$ cat src/rtl/buf_store_engine.sv
// rtl/buf_store_engine.sv - drains the coprocessor staging buffer into memory, one write command per word
// Optional BUF_STORE_ERR_ABORT_EN: an error response ends the transfer immediately.
module buf_store_engine #(
  parameter int DW    = 32,
  parameter int AW    = 32,
  parameter int DEPTH = 16
) (
  input  logic          clk,
  input  logic          rst,
  input  logic          start,
  input  logic [AW-1:0] base_addr,
  input  logic [4:0]    word_cnt,
  output logic          busy,
  output logic          done,
  output logic          err,
  output logic          buf_rd_en,
  input  logic [DW-1:0] buf_rd_data,
  output logic          mem_cmd_valid,
  input  logic          mem_cmd_ready,
  output logic [AW-1:0] mem_cmd_addr,
  output logic [DW-1:0] mem_cmd_wdata,
  output logic          mem_cmd_read,
  input  logic          mem_rsp_valid,
  output logic          mem_rsp_ready,
  input  logic          mem_rsp_err
);

  typedef enum logic [2:0] {IDLE, FETCH, CMD, RSP, DONE} state_t;

  localparam logic [4:0]    MAX_CNT  = 5'(DEPTH);
  localparam logic [AW-1:0] ADDR_INC = AW'(4);

  state_t     state;
  logic [4:0] remain;
  logic       last_word;

  assign mem_cmd_read = 1'b0;
`ifdef BUF_STORE_ERR_ABORT_EN
  assign last_word = (remain == 5'd1) || mem_rsp_err;
`else
  assign last_word = (remain == 5'd1);
`endif

  // mem_cmd_addr and mem_cmd_wdata double as the address and data holding registers,
  // so they cannot move while a command waits for ready.
  always_ff @(posedge clk) begin
    if (rst) begin
      state         <= IDLE;
      remain        <= 5'd0;
      busy          <= 1'b0;
      done          <= 1'b0;
      err           <= 1'b0;
      buf_rd_en     <= 1'b0;
      mem_cmd_valid <= 1'b0;
      mem_cmd_addr  <= '0;
      mem_cmd_wdata <= '0;
      mem_rsp_ready <= 1'b0;
    end else begin
      done      <= 1'b0;
      buf_rd_en <= 1'b0;
      case (state)
        IDLE: begin
          if (start) begin
            mem_cmd_addr <= base_addr;
            err          <= 1'b0;
            busy         <= 1'b1;
            if (word_cnt == 5'd0) begin
              done  <= 1'b1;
              state <= DONE;
            end else begin
              remain    <= (word_cnt > MAX_CNT) ? MAX_CNT : word_cnt;
              buf_rd_en <= 1'b1;
              state     <= FETCH;
            end
          end
        end
        FETCH: begin
          mem_cmd_wdata <= buf_rd_data;
          mem_cmd_valid <= 1'b1;
          state         <= CMD;
        end
        CMD: begin
          if (mem_cmd_ready) begin
            mem_cmd_valid <= 1'b0;
            mem_rsp_ready <= 1'b1;
            state         <= RSP;
          end
        end
        RSP: begin
          if (mem_rsp_valid) begin
            mem_rsp_ready <= 1'b0;
            mem_cmd_addr  <= mem_cmd_addr + ADDR_INC;
            remain        <= remain - 5'd1;
            if (mem_rsp_err) err <= 1'b1;
            if (last_word) begin
              done  <= 1'b1;
              state <= DONE;
            end else begin
              buf_rd_en <= 1'b1;
              state     <= FETCH;
            end
          end
        end
        DONE: begin
          busy  <= 1'b0;
          state <= IDLE;
        end
        default: state <= IDLE;
      endcase
    end
  end

endmodule

$ cat config.mk
export PLATFORM = asap7
export DESIGN_NAME = buf_store_engine
export DESIGN_NICKNAME = d
export VERILOG_FILES = /design/src/rtl/buf_store_engine.sv
export SDC_FILE = /design/constraint.sdc
export NUM_CORES = 1
export LEC_CHECK = 0
export ABC_AREA = 1
export BUFFER_PORTS_ARGS = -buffer_cell BUFx2_ASAP7_75t_R
export CAP_MARGIN = 20
export CORE_UTILIZATION = 30
export CORNER = TC
export DETAILED_ROUTE_END_ITERATION = 10
export GPL_TIMING_DRIVEN = 0
export SYNTH_ARGS = -nofsm -noshare
export SYNTH_HDL_FRONTEND = slang
export SYNTH_SLANG_ARGS = --single-unit
export TNS_END_PERCENT = 10
$ cat constraint.sdc
# times in ps, capacitances in fF
create_clock -name clk -period 300 [get_ports clk]
set_input_delay 0 -clock clk [delete_from_list [all_inputs] [get_ports clk]]
set_output_delay 0 -clock clk [all_outputs]
set_load 0.5 [all_outputs]
* Yosys cells after proc, flatten, opt, wreduce, memory -nomap -nowiden
Index checks and enable logic that the tools add are counted.
** Operators by class
- Reductions and logical operators :: 13
- Add/sub/neg operators :: 2
- Magnitude comparators :: 1
- Mux-type cells :: 35
- Equal/unequal tests :: 10
** Operator list (count)
- $mux 32 :: 2
- $pmux 32 s2 :: 1
- $add 32x3->32 const B :: 1
- $mux 5 :: 4
- $mux 1 :: 15
- $mux 3 :: 5
- $pmux 1 s2 :: 6
- $pmux 3 s4 :: 1
- $ne 2x2->1 const B :: 5
- $pmux 5 s2 :: 1
- $reduce_and 3->1 :: 3
- $reduce_and 4->1 :: 2
- $reduce_bool 2->1 :: 4
- $eq 3x2->1 const B :: 2
- $eq 5x1->1 const B :: 1
- $gt 5x5->1 const B :: 1
- $logic_not 5->1 :: 1
- $sub 5x1->5 const B :: 1
- $reduce_and 2->1 :: 2
- $eq 3x1->1 const B :: 1
- $eq 3x3->1 const B :: 1
- $logic_not 3->1 :: 1
** Word-level totals
- Flip-flop bits (word level) :: 78
- Output and inout port bits :: 71
- Bits of input ports :: 75
- Logic and storage cells :: 71

* Logic depth before layout (Yosys ltp)
Gate-level depths: netlist (run 1).
- Depth after elaboration :: 5
- Mapped depth :: 9
- Mapped depth without buffers :: 9

* Least setup slack after synthesis (run 1)
OpenSTA, ideal clock, no wires.
- Kind :: reg2reg
- From :: reg mem_cmd_addr[3]
- To :: reg mem_cmd_addr[29]
- Arrival time :: 257.7 ps
- Library setup time :: 21.5 ps
- Slack :: 20.8 ps
- Stages on the path, launching flop included :: 9
- Path buffers :: 0
- Path through :: DFFHQNx1 > NOR2x1 > NAND2x1 > NOR2x1 > AND2x2 > AND2x2 > OAI21x1 > NAND2x1 > AOI21x1
** Between the ends
- Longest elaborated chain between the ends :: 3
** RTL lines
- start, declared :: RTL line 20 : output logic [AW-1:0] mem_cmd_addr,
- start signal, assigned :: RTL line 64 : mem_cmd_addr <= base_addr;
- start signal, assigned :: RTL line 92 : mem_cmd_addr <= mem_cmd_addr + ADDR_INC;
- $add 32x3->32 :: RTL line 92
- $mux 32 :: RTL line 90 : if (mem_rsp_valid) begin
- $pmux 32 s2 :: RTL line 61 : case (state)
No other way between the ends. The select of a mux whose other input is x is not followed.
A chain may end at the register's enable or synchronous reset.

* Final worst setup path (run 1)
- From :: reg state[1]
- To :: reg err
** Between the ends
- Longest elaborated chain between the ends :: 3
- Elaborated cells on any way between the ends :: 8
- Those cells by class :: 4 x eq/ne; 1 x mux; 3 x reduce/logical
** RTL lines
- start, declared :: RTL line 33 : state_t state;
- start signal, assigned :: RTL line 48 : state <= IDLE;
- start signal, assigned :: RTL line 69 : state <= DONE;
- start signal, assigned :: RTL line 73 : state <= FETCH;
- $eq 3x2->1 or $logic_not 3->1 (tied branches) :: RTL line 61
- $ne 2x2->1 (no line) or $reduce_bool 2->1 (tied branches)
- $reduce_and 4->1 (no line)
- end signal, assigned :: RTL line 52 : err <= 1'b0;
- end signal, assigned :: RTL line 65 : err <= 1'b0;
- end signal, assigned :: RTL line 94 : if (mem_rsp_err) err <= 1'b1;
- end, declared :: RTL line 15 : output logic err,
Parallel ways exist; a longest one is shown, timed or not.

==> impl_metrics.toml, run 1 <==
[run_status]
status = "finished clean"

[power]
power.internal_uw = 1150
clockPowerShare_pct = 14.4
powerDensity_nw_per_um2 = 18300
ir_drop_mv = 4.58
p_comb_share_pct = 53.3
total_power_uw = 1870
power_leakage_uw = 0.0896
p_sw_uw = 718
pwr-share-seq_pct = 32.3
sw_frac_of_total_pct = 38.4

[global_route]
gr-total-overflow = 0
grt_max_degree = 14
grt.total_usage_pct = 7.84
grt_pass1_wl_mm = 3.04
grt_pass1_vias = 6327

[synth]
syn_area_sq_um = 73.2
ys_types = 32
syn_area_per_cell_sq_um = 0.115
ys_ff_latch = 78
seq_area_frac_synth_pct = 31.1
ys.warnings.count = 1
synthCells = 635
syn_nets = 710
synth_top_area_share_pct = 31.1
ys_top_cells_by_area = "DFFHQNx1 (31%), OA21x2 (9.5%), NOR2x1 (9.4%)"
synth.largest_area_cell = "DFFHQNx1"

[sta]
clock_skew_ps = 4.35
final.min_clock_period_ps = 294
maxSlewHeadroom_pct = 77.7
setup_viol = 0
period_share_pct = 97.8
rsz0062_at_grt = "true"
hold_violations = 0
tightest_slew_ps = 71.2
slew_violations = 0
fmax_mhz = 3410

[placed_design]
placed_area_sq_um = 87.0
io_buffers = 143
globalplace.congestion = 0.581
hpwl_mm = 1.48

[clock_network]
numCtsBuffers = 9
path_clk_slew_ps = 27
cts_max_level = 3
cts_root_buf = "BUFx4"
tritoncts = "done"
clkLatencyLatePin_ps = 65
clk_path_buf_depth = 2
cts.sinks = 78

[worst_setup_path]
r2r-end = "err"
rrSetupSlack_ps = 6
cp_max_fo = 10
cp.arrival_ps = 347
path_class = "flop to flop"
ff2ff_path_depth = 8
start_kind = "flop"
r2r-start = "state[1]"
end_kind = "flop"
required_ps = 353

[routing]
final_antenna_net_count = 0
wl_per_cell_um = 1.84
drc = 0
drt-total-wl_mm = 1.99
drtPass1Iterations = 4
initialDrtViolationCount = 90
routed_via_density = 6.02
vias = 6525

[min_path]
min-delay-start = "base_addr[28]"
holdPathStages = 6
holdPathEnd = "mem_cmd_addr[28]"
hp-class = "primary input to flop"

[cells_and_area]
nFillCells = 1288
final_nets = 1041
diodes = 0
final_common_cell = "BUFx2"
layout_common_cells = "BUFx2 (339), INVx1 (95), DFFHQNx1 (78), NOR2x1 (77), NAND2x1 (70)"
seqCellArea_sq_um = 22.7
multi_input_area_sq_um = 43.7
stdcell_area_sq_um = 102
area_growth_pct = 40.0
drive_gt1_share_pct = 50.3

[die]
rows = 57
die_x_um = 17.6
pin_count = 146
die-area_sq_um = 311
core_sq_um = 239
die_h_um = 17.6
initial_core_util_pct = 30.6

[job]
maxCapViolCount = 0
-- power by group through the flow --
stage	sequential (uW)	combinational, uW	clock, uW
global placement	619	906	0
global route	613	1050	283
floorplan	608	699	0
CTS	604	992	272
detailed placement	620	908	0
finish	605	998	269
-- sequential cells by signal (all words and copies together), names as in the netlist --
name           flops
mem_cmd_addr      32
mem_cmd_wdata     32
remain             5
state              3
buf_rd_en          1
busy               1
done               1
err                1
mem_cmd_valid      1
mem_rsp_ready      1
-- layer usage --
layer	wire (um)	vias to the layer above	part of all wire, %	track usage, %
M6	0	0	0	0
M2	834	3421	42	18.0
M4	121	106	6.1	1.59
M1	-	2688	-	-
M7	0	-	0	0
M3	933	310	47	15.6
M5	101	0	5.1	3.06
-- cells by family (layout without fill, tap and decap cells) --
logic type | Yosys count | after routing | synth area share, %
AO/OA/AOI/OAI | 190 | 190 | 27.7
XOR/XNOR | 7 | 7 | 1.53
buffers and inverters | 128 | 463 | 9.44
flip-flops | 78 | 78 | 31.1
other | 1 | 1 | 0.0597
AND/OR/NAND/NOR | 231 | 231 | 30.2
-- area by class of cell --
type                    instances  area share (%)
multi-input cells             428            42.6
clock inverters                 2           0.171
flip-flops and latches         78            22.2
plain buffers                  30            2.52
well taps                     114            3.24
tie cells                       1          0.0427
repair buffers                320            22.8
inverters                      98            4.25
clock buffers                  13            2.15
-- worst max path at each step --
stage	start	endpoint	cells after the start
detailed placement	mem_cmd_addr[3]	mem_cmd_addr[29]	8
finish	state[1]	err	8
global placement	mem_cmd_addr[3]	mem_cmd_addr[29]	8
global route	state[1]	mem_cmd_addr[30]	9
CTS	state[1]	err	8
floorplan	mem_cmd_addr[3]	mem_cmd_addr[29]	8
-- critical path, cell delays in order (launching register included) --
cell and delay [ps]:
DFFHQNx1 72, INVx2 16, AND3x4 31, AO22x2 28, BUFx6f 23, BUFx3 35
OR3x1 39, AOI21x1 13, BUFx2 21
-- metrics by stage --
step | setup WS (ps) | TNS (ps) | hold WS (ps) | utilization (%) | cells
floorplan | 20.8 | 0 | 10.8 | - | 635
global placement | -10.6 | -11.6 | 27.3 | 36.3 | 892
detailed placement | -11.2 | -13.4 | 27.4 | 36.3 | 892
CTS | 2.43 | 0 | 0.770 | 42.6 | 1079
global route | -2.79 | -16.6 | 0.0201 | 42.8 | 1084
finish | 6.46 | 0 | 3.67 | 42.8 | 1084
-- cell usage after synthesis --
library cell	count
NOR2x2	2
OAI22x1	3
NOR3x1	17
OR3x1	7
AO22x2	1
AND3x1	10
BUFx3	4
BUFx6f	1
NOR2x1	79
NAND2x1	71
AO21x1	40
XNOR2x2	4
AOI21x1	47
INVx2	2
NAND3x1	3
INVx1	95
AOI211x1	2
OAI21x1	24
INVx4	1
AND2x2	36
AO22x1	4
AND5x1	1
OA21x2	68
AND4x1	3
OA211x2	1
BUFx12f	1
DFFHQNx1	78
BUFx2	23
TIELOx1	1
XOR2x2	3
AND3x4	2
BUFx4f	1
-- what timing repair did --
action / in CTS / in global routing
hold buffers: 172 / 3
hold endpoints to repair: 78 / 3
gates resized for setup: 2 / 3
setup buffers: 0 / 2
setup endpoints to repair: 2 / 31
Note: power is estimated with default switching activity, not from simulation.
==> run 2, diff against run 1 <==
--- a/config.mk
+++ b/config.mk
@@ -12,6 +12,7 @@
 export CORNER = TC
 export DETAILED_ROUTE_END_ITERATION = 10
 export GPL_TIMING_DRIVEN = 0
+export PLACE_DENSITY_LB_ADDON = 0.3
 export SYNTH_ARGS = -nofsm -noshare
 export SYNTH_HDL_FRONTEND = slang
 export SYNTH_SLANG_ARGS = --single-unit
==> run 2 against run 1 <==
Against the previous run: count of clock-buffer cells in the layout decreased by 1; combinational power about the same; die area unchanged; final area increased by 0.27%; largest cell class unchanged; largest power group unchanged; highest routed layer unchanged.
==> impl_metrics.toml, run 2 (synthesis results as in run 1) <==
[placed_design]
io_buffers = 143
hpwl_mm = 1.47
globalplace.congestion = 0.579
dp_slack_ps = -9.18
place_inst = 892

[worst_setup_path]
required_ps = 352
path_class = "flop to flop"
end_kind = "flop"
cp.arrival_ps = 345
cp.buffers_inverters = 3
startpoint = "state[1]"
cp_slowest_cell = "DFFHQNx1"
critPathTopFamily = "buffers and inverters"
r2r-start = "state[1]"
path_cells = "INVx2, AND3x4, BUFx2, BUFx2, AND3x1, OAI21x1, AOI21x1"
worst_path_most_repeated_cell = "BUFx2"
start_kind = "flop"
cp_max_fo = 10
rrSetupSlack_ps = 7
slowest_delay_ps = 72

[global_route]
grt_pass1_vias = 6384
gr-total-overflow = 0
grt_pass1_wl_mm = 3.04
grt.total_usage_pct = 7.76
grt_max_degree = 15

[routing]
drc = 0
vias = 6462
drt-total-wl_mm = 1.94
routed_via_density = 5.92
final_antenna_net_count = 0
initialDrtViolationCount = 66
drtPass1Iterations = 3
wl_per_cell_um = 1.78

[die]
die_h_um = 17.6
die_x_um = 17.6
pin_count = 146
core_sq_um = 239
initial_core_util_pct = 30.6
rows = 57
die-area_sq_um = 311

[cells_and_area]
layout_common_cells = "BUFx2 (347), INVx1 (95), DFFHQNx1 (78), NOR2x1 (77), NAND2x1 (70)"
reg.largest.list = "mem_cmd_addr x32, mem_cmd_wdata x32, remain x5"
drive_gt1_share_pct = 50.7
area_growth_pct = 40.4
nFillCells = 1311
final_common_cell = "BUFx2"
diodes = 0
final_nets = 1048
final_core_util_pct = 42.9
layoutNonFillerInstCount = 1092

[sta]
fin_ws_ps = 7.17
rsz0062_at_grt = "true"
hold_violations = 0
final.min_clock_period_ps = 293
hold_ws_ps = 4.50
setup_viol = 0
slew_violations = 0
clock_skew_ps = 4.16
maxSlewHeadroom_pct = 77.3
fmax_mhz = 3410
period_share_pct = 97.6
tightest_slew_ps = 72.6

[clock_network]
clkLatencyLatePin_ps = 66
cts_max_level = 3
cts_root_buf = "BUFx4"
cts.sinks = 78
path_clk_slew_ps = 26
clk_path_buf_depth = 2
numCtsBuffers = 9
tritoncts = "done"

[power]
power.internal_uw = 1130
pwr-share-seq_pct = 32.7
ir_drop_mv = 5.59
p_sw_uw = 720
p_comb_share_pct = 53.9
clockPowerShare_pct = 13.4
powerDensity_nw_per_um2 = 18000
power_leakage_uw = 0.0895
sw_frac_of_total_pct = 39.0

[run_status]
status = "finished clean"

[job]
maxCapViolCount = 0

[min_path]
min-delay-start = "base_addr[29]"
hp-class = "primary input to flop"
[run 2: cell types whose count changed in the layout (fill, tap and decap cells not counted), sizes merged]
cell  delta
INV      +2
BUF      +6
[run 2: area by class of cell]
| type | instances | area, sq um | area share (%) |
|---|---|---|---|
| tie | 1 | 0.0437 | 0.0426 |
| clock buffer | 12 | 1.76 | 1.72 |
| inverter | 98 | 4.36 | 4.24 |
| clock inverter | 4 | 0.394 | 0.383 |
| buffer | 30 | 2.57 | 2.50 |
| sequential | 78 | 22.7 | 22.1 |
| multi-input combinational | 428 | 43.7 | 42.5 |
| timing repair buffer | 327 | 23.9 | 23.2 |
| tap | 114 | 3.32 | 3.24 |
[run 2: repair_timing]
action	in CTS	in global routing
pin swaps	0	0
endpoints found under the setup margin	2	23
hold endpoints to repair	78	5
hold buffers	177	5
setup buffers	0	2
gates resized for setup	2	2
[run 2: path summary, 6_finish.rpt]
kind | to | cells past startpoint
worst min-delay path | mem_cmd_addr[29] | 6
worst max-delay path | mem_cmd_addr[11] | 7
worst min register to register | mem_cmd_addr[5] | 1
worst max register to register | mem_cmd_addr[11] | 7
[run 2: power by group through the flow]
stage	combinational (uW)	clock, uW	sequential (uW)
2_1_floorplan	699	0	608
3_3_place_gp	906	0	619
3_5_place_dp	907	0	620
4_1_cts	993	250	604
5_1_grt	1050	260	612
6_report	995	247	604
[run 2: metrics by stage]
stage,area (sq um),total power [uW],TNS (ps)
after floorplan,73.2,1310,0
final,103,1850,0
after CTS,102,1850,0
after detailed placement,87.0,1530,-9.19
after global placement,87.0,1520,-9.05
after global routing,103,1920,-31.8
[run 2: worst register-to-register path, stage delays in order, from the launching register on]
cell      delay, ps
DFFHQNx1         72
INVx2            20
AND3x4           32
BUFx2            40
BUFx2            53
AND3x1           38
OAI21x1          12
AOI21x1          13
[run 2: metal layers]
metal	up-vias	part of all wire (%)	wire, um	GRT usage [%]
M1	2703	-	-	-
M2	3372	42	807	17.9
M3	284	47	917	15.4
M4	103	6.7	131	1.82
M5	0	4.5	88	2.67
M6	0	0	0	0
M7	-	0	0	0
==> run 3, diff against run 2 <==
--- a/config.mk
+++ b/config.mk
@@ -8,6 +8,7 @@
 export ABC_AREA = 1
 export BUFFER_PORTS_ARGS = -buffer_cell BUFx2_ASAP7_75t_R
 export CAP_MARGIN = 20
+export CORE_ASPECT_RATIO = 0.5
 export CORE_UTILIZATION = 30
 export CORNER = TC
 export DETAILED_ROUTE_END_ITERATION = 10
==> run 3 against run 2 <==
Against the previous run: critical path depth up 1; clock power up 15%; worst hold slack lost 3.1 ps; maximum frequency is 1.2% lower; power increased by 1.2%; die area increased by 1.2%; non-clock buffer count is 41 lower; utilization is 1.2 points lower; via count is 0.99% lower; final area shrank 3.4%; combinational power down 2%; sequential power about the same; critical endpoint is now mem_cmd_addr[15]; largest cell class unchanged; largest power group unchanged.
==> impl_metrics.toml, run 3 (synthesis results as in run 1) <==
[run_status]
status = "finished clean"

[cells_and_area]
multi_input_area_sq_um = 43.7
final_nets = 1007
area_growth_pct = 35.6
diodes = 0
seqCellArea_sq_um = 22.7
final_common_cell = "BUFx2"
reg.largest.list = "mem_cmd_addr x32, mem_cmd_wdata x32, remain x5"
layout_common_cells = "BUFx2 (308), INVx1 (95), DFFHQNx1 (78), NOR2x1 (77), NAND2x1 (70)"
drive_gt1_share_pct = 48.6
layoutNonFillerInstCount = 1017
nFillCells = 1213

[worst_setup_path]
path_class = "flop to flop"
start_kind = "flop"
path_cells = "INVx2, AND3x4, AO22x2, BUFx6f, NOR2x2, BUFx3, AO21x1, AOI21x1"
slowest_delay_ps = 71
cp.buffers_inverters = 3
cp_slowest_cell = "DFFHQNx1"
ff2ff_path_depth = 8
required_ps = 341
end_kind = "flop"
rrSetupSlack_ps = 4
cp.arrival_ps = 338
critPathTopFamily = "buffers and inverters"
cp_max_fo = 10
startpoint = "state[1]"
r2r-end = "mem_cmd_addr[15]"
r2r-start = "state[1]"

[clock_network]
cts_root_buf = "BUFx8"
postCtsSetupBuffers = 0
clk_path_buf_depth = 2
clkLatencyLatePin_ps = 56
tritoncts = "done"
cts.sinks = 78
cts_max_level = 3
path_clk_slew_ps = 19
numCtsBuffers = 9

[job]
maxCapViolCount = 0

[global_route]
grt.total_usage_pct = 7.71
grt_pass1_wl_mm = 3.07
grt_pass1_vias = 6287
gr-total-overflow = 0
grt_max_degree = 15

[die]
initial_core_util_pct = 30.8
die_h_um = 13.0
pin_count = 146
core_sq_um = 238
die_x_um = 24.1
die-area_sq_um = 314
rows = 40

[power]
pwr-share-seq_pct = 32.5
p_sw_uw = 722
ir_drop_mv = 8.14
powerDensity_nw_per_um2 = 18800
power.internal_uw = 1150
p_comb_share_pct = 52.3
sw_frac_of_total_pct = 38.6
power_leakage_uw = 0.0870
clockPowerShare_pct = 15.2

[routing]
final_antenna_net_count = 0
initialDrtViolationCount = 67
drt-total-wl_mm = 1.96
wl_per_cell_um = 1.92
routed_via_density = 6.29
vias = 6398
drc = 0
drtPass1Iterations = 3

[sta]
setup_viol = 0
period_share_pct = 98.8
clock_skew_ps = 3.91
slew_violations = 0
maxSlewHeadroom_pct = 77.4
fmax_mhz = 3370
tightest_slew_ps = 72.3
rsz0062_at_grt = "true"
final.min_clock_period_ps = 296
hold_ws_ps = 1.36
hold_violations = 0

[placed_design]
hpwl_mm = 1.48
globalplace.congestion = 0.547
io_buffers = 143
place_inst = 858

[min_path]
min-delay-start = "rst"
holdPathStages = 4
hp-class = "primary input to flop"
holdPathEnd = "mem_cmd_addr[5]"
run 3: tightest hold or removal path, cell delays in order:
cell and delay, ps:
BUFx2 14, BUFx2 27, AO21x1 21, AOI21x1 8
run 3: worst max-delay path by stage:
stage	endpoint	cells after the start
5_1_grt	mem_cmd_addr[15]	8
6_report	mem_cmd_addr[15]	8
3_5_place_dp	mem_cmd_addr[29]	8
3_3_place_gp	mem_cmd_addr[29]	8
2_1_floorplan	mem_cmd_addr[29]	8
4_1_cts	mem_cmd_addr[24]	9
run 3: metal layers:
metal	track usage, %	wire length, um	up-vias
M1	-	-	2621
M2	16.6	790	3360
M3	16.0	939	302
M4	2.45	134	115
M5	2.42	90	0
M6	0	0	0
M7	0	0	-
run 3: repair_timing:
action,in CTS,in global routing
endpoints found under the hold margin,75,1
resized for setup,2,2
hold buffers,142,1
setup endpoints to repair,1,18
run 3: power groups by stage:
| stage | sequential, uW | clock [uW] | combinational (uW) |
|---|---|---|---|
| after floorplan | 608 | 0 | 699 |
| after global placement | 618 | 0 | 908 |
| after detailed placement | 619 | 0 | 913 |
| after CTS | 606 | 291 | 983 |
| after global routing | 614 | 300 | 1030 |
| final | 607 | 285 | 977 |
run 3: area by class of cell:
class / count / share of cell area, %
clock inverter: 5 / 0.455
clock buffer: 11 / 2.23
timing repair buffer: 286 / 21.0
multi-input combinational: 428 / 44.0
tap: 80 / 2.35
inverter: 98 / 4.39
sequential: 78 / 22.9
buffer: 30 / 2.59
tie: 1 / 0.0441
run 3: through the flow:
| stage | total power, uW | TNS (ps) | utilization [%] | area, sq um | worst slack (ps) |
|---|---|---|---|---|---|
| after floorplan | 1310 | 0 | - | 73.2 | 20.8 |
| after global placement | 1530 | -8.70 | 36.1 | 86.0 | -8.70 |
| after detailed placement | 1530 | -6.70 | 36.1 | 86.0 | -6.70 |
| after CTS | 1880 | 0 | 41.6 | 99.1 | 6.52 |
| after global routing | 1950 | -28.9 | 41.7 | 99.2 | -3.74 |
| final | 1870 | 0 | 41.7 | 99.2 | 3.58 |
